==> src/rtl/ibex_pmp_chk_sched.sv <==
// Round-robin scheduler that shares one PMP check channel among NumReq requesters. The response comes 2 cycles after accept and is held until rsp_ready_i when RspHold=1.
// Define IBEX_PMP_CHK_SCHED_FIXED_PRIO_EN for fixed priority, where the lowest index wins.
module ibex_pmp_chk_sched #(
   parameter int unsigned NumReq  = 2,
   parameter bit          RspHold = 1'b1
) (
   input  logic                    clk_i,
   input  logic                    rst_ni,
   input  logic [NumReq-1:0]       req_valid_i,
   output logic [NumReq-1:0]       req_ready_o,
   input  logic [NumReq-1:0][33:0] req_addr_i,
   input  logic [NumReq-1:0][1:0]  req_type_i,
   input  logic [NumReq-1:0][1:0]  req_priv_i,
   output logic [NumReq-1:0]       rsp_valid_o,
   output logic                    rsp_err_o,
   input  logic [NumReq-1:0]       rsp_ready_i,
   output logic [33:0]             pmp_addr_o,
   output logic [1:0]              pmp_type_o,
   output logic [1:0]              pmp_priv_o,
   input  logic                    pmp_err_i,
   input  logic                    cfg_update_i,
   input  logic                    flush_i
);
   localparam int unsigned IdxW = (NumReq > 1) ? $clog2(NumReq) : 1;

   typedef enum logic [1:0] {IDLE, CHECK, RESP} state_e;

   state_e          state_q, state_d;
   logic [IdxW-1:0] idx_q, idx_d;
   logic [33:0]     addr_q, addr_d;
   logic [1:0]      type_q, type_d;
   logic [1:0]      priv_q, priv_d;
   logic            err_q, err_d;
   logic            found;
   logic            grant;
   logic [IdxW-1:0] win_idx;

`ifdef IBEX_PMP_CHK_SCHED_FIXED_PRIO_EN
   always_comb begin
      found   = 1'b0;
      win_idx = '0;
      for (int i = 0; i < NumReq; i++) begin
         if (!found && req_valid_i[i]) begin
            found   = 1'b1;
            win_idx = IdxW'(i);
         end
      end
   end
`else
   logic [IdxW-1:0] ptr_q, ptr_d;
   logic [IdxW-1:0] cand;

   // Search starts at the pointer and wraps, so every waiting requester is reached within NumReq accepts.
   always_comb begin
      found   = 1'b0;
      win_idx = '0;
      cand    = '0;
      for (int i = 0; i < NumReq; i++) begin
         cand = IdxW'((int'(ptr_q) + i) % int'(NumReq));
         if (!found && req_valid_i[cand]) begin
            found   = 1'b1;
            win_idx = cand;
         end
      end
   end

   always_comb begin
      ptr_d = ptr_q;
      if (grant) begin
         ptr_d = IdxW'((int'(win_idx) + 1) % int'(NumReq));
      end
   end

   always_ff @(posedge clk_i) begin
      if (!rst_ni) begin
         ptr_q <= '0;
      end else begin
         ptr_q <= ptr_d;
      end
   end
`endif

   always_comb begin
      state_d     = state_q;
      idx_d       = idx_q;
      addr_d      = addr_q;
      type_d      = type_q;
      priv_d      = priv_q;
      err_d       = err_q;
      grant       = 1'b0;
      req_ready_o = '0;
      rsp_valid_o = '0;
      rsp_err_o   = 1'b0;
      pmp_addr_o  = '0;
      pmp_type_o  = '0;
      pmp_priv_o  = '0;
      unique case (state_q)
         IDLE: begin
            if (found && !flush_i) begin
               grant                = 1'b1;
               req_ready_o[win_idx] = 1'b1;
               idx_d                = win_idx;
               addr_d               = req_addr_i[win_idx];
               type_d               = req_type_i[win_idx];
               priv_d               = req_priv_i[win_idx];
               state_d              = CHECK;
            end
         end
         CHECK: begin
            pmp_addr_o = addr_q;
            pmp_type_o = type_q;
            pmp_priv_o = priv_q;
            // A CSR write this cycle may invalidate the checker result, so sample again next cycle.
            if (flush_i) begin
               state_d = IDLE;
            end else if (!cfg_update_i) begin
               err_d   = pmp_err_i;
               state_d = RESP;
            end
         end
         RESP: begin
            // Flush hides the response in this cycle so that no handshake can complete.
            if (flush_i) begin
               state_d = IDLE;
            end else begin
               rsp_valid_o[idx_q] = 1'b1;
               rsp_err_o          = err_q;
               if (!RspHold || rsp_ready_i[idx_q]) begin
                  state_d = IDLE;
               end
            end
         end
         default: state_d = IDLE;
      endcase
   end

   always_ff @(posedge clk_i) begin
      if (!rst_ni) begin
         state_q <= IDLE;
         idx_q   <= '0;
         addr_q  <= '0;
         type_q  <= '0;
         priv_q  <= '0;
         err_q   <= 1'b0;
      end else begin
         state_q <= state_d;
         idx_q   <= idx_d;
         addr_q  <= addr_d;
         type_q  <= type_d;
         priv_q  <= priv_d;
         err_q   <= err_d;
      end
   end

endmodule

==> config.mk <==
export PLATFORM = ihp-sg13g2
export DESIGN_NAME = ibex_pmp_chk_sched
export DESIGN_NICKNAME = d
export VERILOG_FILES = /design/src/rtl/ibex_pmp_chk_sched.sv
export SDC_FILE = /design/constraint.sdc
export NUM_CORES = 1
export LEC_CHECK = 0
export ABC_AREA = 1
export BUFFER_PORTS_ARGS = -buffer_cell sg13g2_buf_4
export CORE_MARGIN = 25
export CORE_UTILIZATION = 45
export DETAILED_ROUTE_END_ITERATION = 10
export PLACE_DENSITY = 0.85
export SLEW_MARGIN = 20
export SYNTH_ARGS = -nofsm -noshare
export SYNTH_HDL_FRONTEND = slang
export SYNTH_SLANG_ARGS = --single-unit
export TNS_END_PERCENT = 50
==> constraint.sdc <==
create_clock -name clk_i -period 1 [get_ports clk_i]
set_clock_uncertainty 0.05 [all_clocks]
set_input_delay 0.1 -clock clk_i [delete_from_list [all_inputs] [get_ports clk_i]]
set_output_delay 0.1 -clock clk_i [all_outputs]
set_load 0.1 [all_outputs]
==> results of run 1 <==
-- cell type report --
| cell class | count | area [sq um] |
|---|---|---|
| timing repair buffer | 204 | 3460 |
| multi-input combinational | 263 | 2410 |
| sequential | 43 | 2110 |
| fill | 401 | 1790 |
| tie | 43 | 312 |
| inverter | 50 | 287 |
| clock buffer | 9 | 131 |
| clock inverter | 5 | 27.2 |
-- what timing repair did --
item | CTS | global route
gates cloned | 0 | 0
pin swaps | 4 | 14
setup endpoints to repair | 76 | 86
hold endpoints to repair | 2 | 0
hold buffers | 1 | 0
setup buffers | 10 | 15
gates resized for setup | 85 | 43
-- synth_stat cells --
| cell | instances |
|---|---|
| nor2_1 | 10 |
| nand2_1 | 122 |
| inv_1 | 47 |
| inv_4 | 2 |
| nor2_2 | 1 |
| nand3_1 | 2 |
| dfrbpq_1 | 43 |
| o21ai_1 | 40 |
| inv_2 | 1 |
| nand2_2 | 1 |
| nor2b_1 | 41 |
| nor3_2 | 2 |
| buf_2 | 5 |
| nor3_1 | 4 |
| buf_8 | 5 |
| tiehi | 1 |
| a21oi_1 | 40 |
| buf_4 | 4 |
| buf_1 | 11 |
-- cells in the final DEF, fill, tap and decap left out, drive strengths merged --
cell / count
nand2: 123
dfrbpq: 43
nand3: 2
nor2: 11
dlygate4sd3: 1
o21ai: 40
nor3: 6
nor2b: 41
inv: 55
tiehi: 43
a21oi: 40
buf: 212
-- power groups by stage --
stage / sequential, mW / combinational [mW] / clock, mW
after floorplan: 2.54 / 0.599 / 0
after global placement: 2.55 / 0.959 / 0
after detailed placement: 2.56 / 0.981 / 0
after CTS: 2.53 / 1.13 / 0.763
after global routing: 2.54 / 1.38 / 0.838
final: 2.54 / 1.29 / 0.759
-- per-layer routing --
metal	wire length [um]	track usage [%]	vias up
Metal5	0	0	-
Metal4	624	0.192	0
Metal3	5380	10.6	90
Metal2	9050	22.8	1401
Metal1	-	-	1641
-- path summary, 6_finish.rpt --
path              startpoint             end  cells past startpoint
setup reg to reg       ptr_q      addr_q[31]                      7
hold reg to reg   addr_q[10]      addr_q[10]                      2
setup / recovery       ptr_q  req_ready_o[0]                      4
hold / removal     pmp_err_i           err_q                      3
-- cell families (layout without fill, tap and decap cells) --
| logic type | after synthesis | count (layout) | synth area share, % |
|---|---|---|---|
| AND/OR/NAND/NOR | 183 | 183 | 29.6 |
| AO/OA/AOI/OAI | 80 | 80 | 14.9 |
| buffers and inverters | 75 | 268 | 12.0 |
| flip-flops | 43 | 43 | 43.3 |
| other | 1 | 43 | 0.149 |
-- state kept, by name, indices dropped and copies added, names as in the netlist --
register  cells
ptr_q         1
priv_q        2
type_q        2
addr_q       34
err_q         1
state_q       2
idx_q         1
-- through the flow --
| stage | instance area [sq um] | cells | setup TNS [ns] | total power [mW] | worst slack (ns) |
|---|---|---|---|---|---|
| floorplan | 5290 | 424 | -5.36 | 3.14 | -0.316 |
| global placement | 7410 | 577 | -0.354 | 3.51 | -0.0265 |
| detailed placement | 7410 | 577 | -1.28 | 3.54 | -0.113 |
| CTS | 8300 | 602 | -6.58 | 4.42 | -0.123 |
| global route | 8740 | 617 | -13.60 | 4.76 | -0.223 |
| finish | 8740 | 617 | -7.75 | 4.58 | -0.151 |
-- worst max-delay path: stages, from the launching register on --
cell	delay, ns
dfrbpq_1	0.19
o21ai_1	0.15
buf_4	0.16
nor2b_2	0.15
buf_8	0.13
==> out/qor.csv, run 1 <==
metric;value;unit
io_buffers;127;
relSlewSlack;91.3;%
clock-root-buffer;buf_4;
path_class;reg -> out;
startpoint_type;flop;
drt_wl_total;15100;um
clk_latency;0.23;ns
ios;128;
worstPathMaxFanout;6;
grt_max_degree;9;
final_net_count;699;
drc_errors;0;
yosysTopAreaCell;dfrbpq_1;
drt-vias-per-instance;5.08;
switching_share;22.8;%
cts_max_path_buffers;2;
max_freq;869;MHz
vias;3132;
initial_core_util;46.2;%
synth_top_area_share;43.3;%
worst_pin_slew;0.219;ns
r2r_slack;-0.12;ns
drv_fanout;0;
grt_use_total;8.03;%
ys_types;19;
htreeDepth;3;
yosys_warnings;1;
fin_ws;-0.151;ns
cts_tree;done;
cts.sinks;43;
violations;setup timing;
gp_congestion;0.555;
synth-seq-cells;43;
nWellTaps;0;
netlist_instances;382;
coreArea;0.0105;sq mm
hold-worst-slack;0.0332;ns
hpwl;11200;um
worstPathRequired;0.85;ns
overflow;0;
synth_seq_area_share;43.3;%
crit_arrival;1.00;ns
die_width;154;um
dr.pass1.iters;4;
seqPwrFrac;55.3;%
fin_crit_sh;115;%
layout-drive-gt1-share;40.7;%
maxSlewViolCount;0;
cap_violations;0;
diodes;0;
pwr_density_cell;525;mW/mm^2
finalHoldViolCount;0;
grt_first_pass_wirelength;21300;um
rows;27;
clk_pin_slew;0.05;ns
outcome;complete, but fails checks;
syn_area;0.00486;sq mm
synth.avg_cell_area;12.7;sq um
p_clk_share;16.5;%
area_growth;79.6;%
cts_buffers;9;
p_leak;214;nW
grt_pass1_vias;3081;
drtIter0Drc;225;
die_h;154;um
final_util;83.0;%
antenna_found_initial;0;
ant_nets;0;
ys_top_cells_by_area;dfrbpq_1 (43%), nand2_1 (18%), nor2b_1 (7.6%);
max-vdd-ir-drop;6.20;mV
die_area;0.0237;sq mm
p_switching;1.05;mW
min_path_type;in -> reg;
internal-power;3.54;mW
min_period;1.15;ns
endpoint_kind;output port;
setup_viol;84;
combPwrFrac;28.1;%
wire_per_inst;24.4;um
rsz0062_at_grt;true;
No activity file was read; power rests on OpenSTA's default activity.
==> run 2, diff against run 1 <==
--- a/config.mk
+++ b/config.mk
@@ -10,9 +10,11 @@
 export CORE_MARGIN = 25
 export CORE_UTILIZATION = 45
 export DETAILED_ROUTE_END_ITERATION = 10
+export HOLD_SLACK_MARGIN = 0.12
 export PLACE_DENSITY = 0.85
+export RECOVER_POWER = 50
 export SLEW_MARGIN = 20
 export SYNTH_ARGS = -nofsm -noshare
 export SYNTH_HDL_FRONTEND = slang
 export SYNTH_SLANG_ARGS = --single-unit
-export TNS_END_PERCENT = 50
+export TNS_END_PERCENT = 30
==> out/qor.csv, run 2 (same netlist as run 1, synthesis figures left out) <==
metric;value;unit;change
route.metal4.wl;3630;um;+480%
crit_slowest_cell;dfrbpq_2;;
cts_buffers;9;;unchanged
whs_endpoint;state_q[0];;
grt_first_pass_wirelength;28200;um;+33%
grt_max_degree;9;;unchanged
pwr_density_cell;496;mW/mm^2;-5.5%
max-vdd-ir-drop;9.53;mV;+54%
finalNonFillerCells;691;;+12%
path_buf_inv;2;;unchanged
diodes;0;;unchanged
clk_latency;0.24;ns;about the same
layout.cells.most_common;nand2_1;;
worstPathCellList;o21ai_1 -> buf_4 -> buf_1 -> nand2_1 -> o21ai_1 -> nand2_1 -> a21oi_1;;
largest_reg_flops;34;;unchanged
r2r_start;ptr_q;;
final_net_count;773;;+11%
dp.cells;577;;unchanged
dr.pass1.iters;5;;+1
antenna_found_initial;0;;unchanged
worstPathMaxFanout;7;;+1
p_leak;189;nW;-12%
drt-vias-per-instance;6.11;;+20%
maxSlewViolCount;0;;unchanged
coreArea;0.0105;sq mm;unchanged
grt_use_total;10.8;%;+2.8 points
cap_violations;0;;unchanged
htreeDepth;3;;unchanged
gp_congestion;0.555;;unchanged
fin_crit_sh;136;%;+21 points
violations;setup timing;;
post-place-ws;-0.113;ns;unchanged
min_period;1.36;ns;+0.210 ns
die_h;154;um;unchanged
max_freq;735;MHz;-15%
overflow;0;;unchanged
wire_per_inst;34.1;um;+40%
startpoint_type;flop;;
layout-drive-gt1-share;38.5;%;-2.2 points
die_area;0.0237;sq mm;unchanged
top_register;addr_q;;
vias;4220;;+35%
relSlewSlack;89.5;%;-1.7 points
path_class;reg -> reg;;
cts.sinks;43;;unchanged
drt_wl_total;23600;um;+57%
r2r-end;addr_q[29];;
drv_fanout;0;;unchanged
rows;27;;unchanged
grt_pass1_vias;3733;;+21%
cp_top_family;compound AO/OA/AOI/OAI gates;;
crit_arrival;1.40;ns;+0.40 ns
r2r_slack;-0.36;ns;-0.24 ns
min_path_cells;5;;+2
metal2Wirelength;12100;um;+33%
min-delay-start;flush_i;;
rsz0062_at_grt;true;;
nWellTaps;0;;unchanged
setup_viol;86;;+2.4%
cts_tree;done;;
clock-root-buffer;buf_4;;
worst_pin_slew;0.262;ns;+0.0430 ns
io_buffers;127;;unchanged
initial_core_util;46.2;%;unchanged
ant_nets;0;;unchanged
drc_errors;0;;unchanged
endpoint_kind;flop;;
area_growth;107;%;
drtIter0Drc;593;;+160%
outcome;complete, but fails checks;;
worstPathRequired;1.04;ns;+0.19 ns
wl_metal3;7880;um;+47%
cts_max_path_buffers;2;;unchanged
hold-worst-slack;0.168;ns;+0.135 ns
ios;128;;unchanged
rr_worst_depth;7;;unchanged
fin_ws;-0.361;ns;-0.210 ns
min_path_type;in -> reg;;
hpwl;11200;um;unchanged
clk_pin_slew;0.06;ns;about the same
final_cell_mix;nand2_1 (104), buf_4 (98), dlygate4sd3_1 (79), buf_8 (60), inv_1 (51);;
die_width;154;um;unchanged
critPathMaxStageDelay;0.21;ns;+0.02 ns
finalHoldViolCount;0;;unchanged
-- run 2: report_power, final --
part	internal, mW	total, mW	switching, mW
Sequential	2.49	2.54	0.0598
Clock	0.348	0.813	0.465
Combinational	0.888	1.65	0.758
-- run 2: timing repair --
action / in CTS / in global routing
pin swaps: 4 / 15
endpoints found under the setup margin: 76 / 86
setup buffers: 9 / 12
resized for setup: 84 / 63
endpoints found under the hold margin: 43 / 1
cloned: 0 / 0
hold buffers: 78 / 1
-- run 2: final cells by class --
cell class | count | area, sq um
timing repair buffer | 278 | 4770
multi-input combinational | 263 | 2460
sequential | 43 | 2110
fill | 163 | 439
tie | 43 | 312
inverter | 50 | 287
clock buffer | 9 | 131
clock inverter | 5 | 27.2
-- run 2: metrics by stage --
| stage | setup TNS [ns] | total power [mW] | utilization (%) | instance area (sq um) |
|---|---|---|---|---|
| 3_5_place_dp | -1.28 | 3.54 | 70.4 | 7410 |
| 2_1_floorplan | -5.36 | 3.14 | - | 5290 |
| 4_1_cts | -6.57 | 4.61 | 90.6 | 9540 |
| 6_report | -14.42 | 5.00 | 95.8 | 10100 |
| 3_3_place_gp | -0.354 | 3.51 | 70.4 | 7410 |
| 5_1_grt | -18.60 | 5.14 | 95.8 | 10100 |
-- run 2: worst max path at each step --
stage | startpoint | end | slack (ns) | depth (start not counted)
floorplan | state_q[1] | ptr_q | -0.32 | 7
global placement | req_valid_i[0] | priv_q[0] | -0.03 | 9
detailed placement | req_valid_i[0] | addr_q[31] | -0.11 | 9
CTS | state_q[0] | pmp_addr_o[20] | -0.12 | 6
global route | ptr_q | addr_q[29] | -0.43 | 7
finish | ptr_q | addr_q[29] | -0.36 | 7
-- run 2: worst reg2reg max path, delay by kind of cell, from the launching register on --
kind,cells,stage delay (ns)
simple gates,2,0.25
flops,1,0.21
buf+inv,2,0.36
compound gates,3,0.36
-- run 2: routing by layer --
metal	up-vias	GRT usage (%)	part of all wire, %
Metal2	2027	31.5	51
Metal3	407	12.4	33
Metal4	6	1.98	15
Metal5	-	0	0.064
Metal1	1780	-	-
==> run 3, diff against run 2 <==
--- a/config.mk
+++ b/config.mk
@@ -10,6 +10,7 @@
 export CORE_MARGIN = 25
 export CORE_UTILIZATION = 45
 export DETAILED_ROUTE_END_ITERATION = 10
+export GPL_TIMING_DRIVEN = 0
 export HOLD_SLACK_MARGIN = 0.12
 export PLACE_DENSITY = 0.85
 export RECOVER_POWER = 50
==> out/qor.csv, run 3 <==
metric;value;unit;change
worst-endpoint-pin-kind;primary output;;
error_line;[ERROR DPL-0033] detailed placement checks failed during check placement.;;
ios;128;;unchanged
synth-seq-cells;43;;unchanged
synth_top_area_share;43.3;%;unchanged
cts_max_path_buffers;2;;unchanged
outcome;did not finish;;
cts_buffers;9;;unchanged
grt_max_degree;9;;
syn_area;0.00486;sq mm;unchanged
yosysMostFrequentCell;nand2_1;;
hpwl;12300;um;+9.3%
worstEndpointGrtRepair;req_ready_o[0];;
io_buffers;127;;unchanged
netlist_instances;382;;unchanged
yosys_warnings;1;;unchanged
ys_types;19;;unchanged
rows;27;;unchanged
yosysTopAreaCell;dfrbpq_1;;
die_width;154;um;unchanged
initial_core_util;46.2;%;unchanged
stop_stage;5_1_grt;;
htreeDepth;3;;unchanged
synth_seq_area_share;43.3;%;unchanged
synth_ff_type;dfrbpq_1;;
die_h;154;um;unchanged
ys_top_cells_by_area;dfrbpq_1 (43%), nand2_1 (18%), nor2b_1 (7.6%);;
dpl_cell_area;0.00731;sq mm;-1.4%
yosys-top-cells-count;nand2_1 (122), inv_1 (47), dfrbpq_1 (43), nor2b_1 (41);;
clock-root-buffer;buf_4;;
gp_congestion;0.547;;-1.5%
cts.sinks;43;;unchanged
antenna_found_initial;0;;
synth.avg_cell_area;12.7;sq um;unchanged
[run 3: cell counts after synthesis]
No cell type changed its count.
[run 3: stage by stage]
| step | util (%) | instances | hold slack (ns) | setup slack, ns |
|---|---|---|---|---|
| 4_1_cts | 96.9 | 696 | 0.125 | -0.252 |
| 3_5_place_dp | 69.4 | 575 | 0.227 | -0.542 |
| 3_3_place_gp | 67.7 | 551 | 0.218 | -0.238 |
| 2_1_floorplan | - | 424 | 0.136 | -0.316 |
[run 3: kinds of logic after synthesis]
| kind of cell | Yosys count | share of synthesized area (%) |
|---|---|---|
| AO/OA/AOI/OAI | 80 | 14.9 |
| buffers and inverters | 75 | 12.0 |
| AND/OR/NAND/NOR | 183 | 29.6 |
| flip-flops | 43 | 43.3 |
| other | 1 | 0.149 |
[run 3: what timing repair did]
action / in CTS
setup buffers: 29
setup endpoints to repair: 84
pin swaps: 7
hold buffers: 79
hold endpoints to repair: 42
resized for setup: 165
==> run 4, diff against run 3 <==
--- a/config.mk
+++ b/config.mk
@@ -8,11 +8,10 @@
 export ABC_AREA = 1
 export BUFFER_PORTS_ARGS = -buffer_cell sg13g2_buf_4
 export CORE_MARGIN = 25
-export CORE_UTILIZATION = 45
+export CORE_UTILIZATION = 40
 export DETAILED_ROUTE_END_ITERATION = 10
 export GPL_TIMING_DRIVEN = 0
-export HOLD_SLACK_MARGIN = 0.12
-export PLACE_DENSITY = 0.85
+export PLACE_DENSITY_LB_ADDON = 0.15
 export RECOVER_POWER = 50
 export SLEW_MARGIN = 20
 export SYNTH_ARGS = -nofsm -noshare
==> constraint.sdc (replaced) <==
create_clock -name clk_i -period 1.3 [get_ports clk_i]
set_clock_uncertainty 0.05 [all_clocks]
set_input_delay 0.13 -clock clk_i [delete_from_list [all_inputs] [get_ports clk_i]]
set_output_delay 0.13 -clock clk_i [all_outputs]
set_load 0.1 [all_outputs]
==> out/qor.csv, run 4 (same netlist as run 1, synthesis figures left out) <==
metric;value;unit;change
pwr_density_cell;416;mW/mm^2;
clk_pin_slew;0.05;ns;
fin_crit_sh;102;%;
startpoint_type;flop;;
final_cell_mix;nand2_1 (122), buf_4 (114), inv_1 (52), tiehi (43);;
p_clk_share;17.0;%;
grt_pass1_vias;3056;;
cp_top_family;buffers and inverters;;
max_freq;753;MHz;
post-place-ws;-0.293;ns;+0.249 ns
cts.sinks;43;;unchanged
die_width;160;um;+4.1%
top_register;addr_q;;
rsz0062_at_grt;true;;
p_switching;0.753;mW;
layout.cells.most_common;nand2_1;;
clock-root-buffer;buf_4;;
worst_pin_slew;0.184;ns;
cts_max_path_buffers;2;;unchanged
endpoint_kind;output port;;
gp_congestion;0.561;;+2.6%
switching_share;22.2;%;
worstPathMaxFanout;4;;
layout-drive-gt1-share;32.1;%;
combPwrFrac;25.7;%;
cts_tree;done;;
drv_fanout;0;;
dr.pass1.iters;5;;
final_util;70.3;%;
hold-worst-slack;0.0487;ns;
violations;setup timing;;
seqPwrFrac;57.4;%;
crit_top_cell;buf_16;;
crit_arrival;1.15;ns;
cts_buffers;9;;unchanged
htreeDepth;3;;unchanged
outcome;complete, but fails checks;;
diodes;0;;
tns;-0.0322;ns;
area_growth;67.4;%;
dp.cells;575;;unchanged
path_class;reg -> out;;
initial_core_util;42.0;%;-4.2 points
overflow;0;;
clk_latency;0.23;ns;
relSlewSlack;92.7;%;
die_h;160;um;+4.1%
finalHoldViolCount;0;;
nWellTaps;0;;
largest_reg_flops;34;;
drc_errors;0;;
grt_max_degree;9;;
rows;28;;+3.7%
path_buf_inv;6;;
cap_violations;0;;
finalNonFillerCells;610;;
worstPathRequired;1.12;ns;
maxSlewViolCount;0;;
crit_slowest_cell;dfrbpq_2;;
grt_use_total;7.46;%;
vias;2919;;
coreArea;0.0116;sq mm;
internal-power;2.63;mW;
min_period;1.33;ns;
max-vdd-ir-drop;18.4;mV;
antenna_found_initial;0;;
hpwl;11800;um;-3.7%
grt_first_pass_wirelength;21300;um;
drtIter0Drc;148;;
p_leak;288;nW;
drt_wl_total;14100;um;
wire_per_inst;23.2;um;
ant_nets;0;;
fin_ws;-0.0272;ns;
setup_viol;2;;
drt-vias-per-instance;4.79;;
min_path_type;in -> reg;;
worstPathCellList;o21ai_1 -> buf_2 -> buf_8 -> buf_16 -> buf_16 -> buf_16 -> nor2b_2 -> buf_8;;
critPathMaxStageDelay;0.19;ns;
final_net_count;692;;
die_area;0.0257;sq mm;
ios;128;;unchanged
io_buffers;127;;unchanged
[run 4: layout make-up]
type	instances	area, sq um
fill	580	3440
timing repair buffer	172	2640
multi-input combinational	263	2230
sequential	43	2110
buffer	25	410
tie	43	312
inverter	50	285
clock buffer	9	131
clock inverter	5	27.2
[run 4: power groups by stage]
stage	Combinational [mW]	Clock, mW	Sequential (mW)
3_5_place_dp	0.721	0	1.96
6_report	0.869	0.575	1.94
4_1_cts	0.829	0.594	1.94
3_3_place_gp	0.682	0	1.96
2_1_floorplan	0.433	0	1.96
5_1_grt	0.942	0.644	1.95
[run 4: worst paths after layout]
kind | startpoint | endpoint | slack, ns | cells past startpoint
worst max register to register | state_q[0] | ptr_q | -0.01 | 13
worst min-delay path | pmp_err_i | err_q | 0.05 | 3
worst max-delay path | ptr_q | req_ready_o[0] | -0.03 | 8
worst min register to register | err_q | err_q | 0.25 | 2
[run 4: per-stage QoR]
stage | power (mW) | area (sq um)
after detailed placement | 2.69 | 7190
after CTS | 3.37 | 7920
final | 3.39 | 8140
after global routing | 3.53 | 8140
after floorplan | 2.39 | 5170
after global placement | 2.64 | 7020
[run 4: worst min-delay path, cell delays in order]
cell     delay [ns]
buf_4          0.06
o21ai_1        0.08
a21oi_1        0.03
[run 4: timing repair]
action                     4_1_cts  5_1_grt
hold buffers                     1        0
hold endpoints to repair         1        0
setup buffers                   14        6
pin swaps                        4        2
resized for setup               67       22
setup endpoints to repair       70       63
[run 4: routing by layer]
layer / up-vias / GRT usage (%) / routed length, um
Metal1: 1627 / - / -
Metal3: 27 / 11.3 / 5840
Metal2: 1261 / 19.5 / 8130
Metal4: 4 / 0 / 139
Metal5: - / 0 / 19
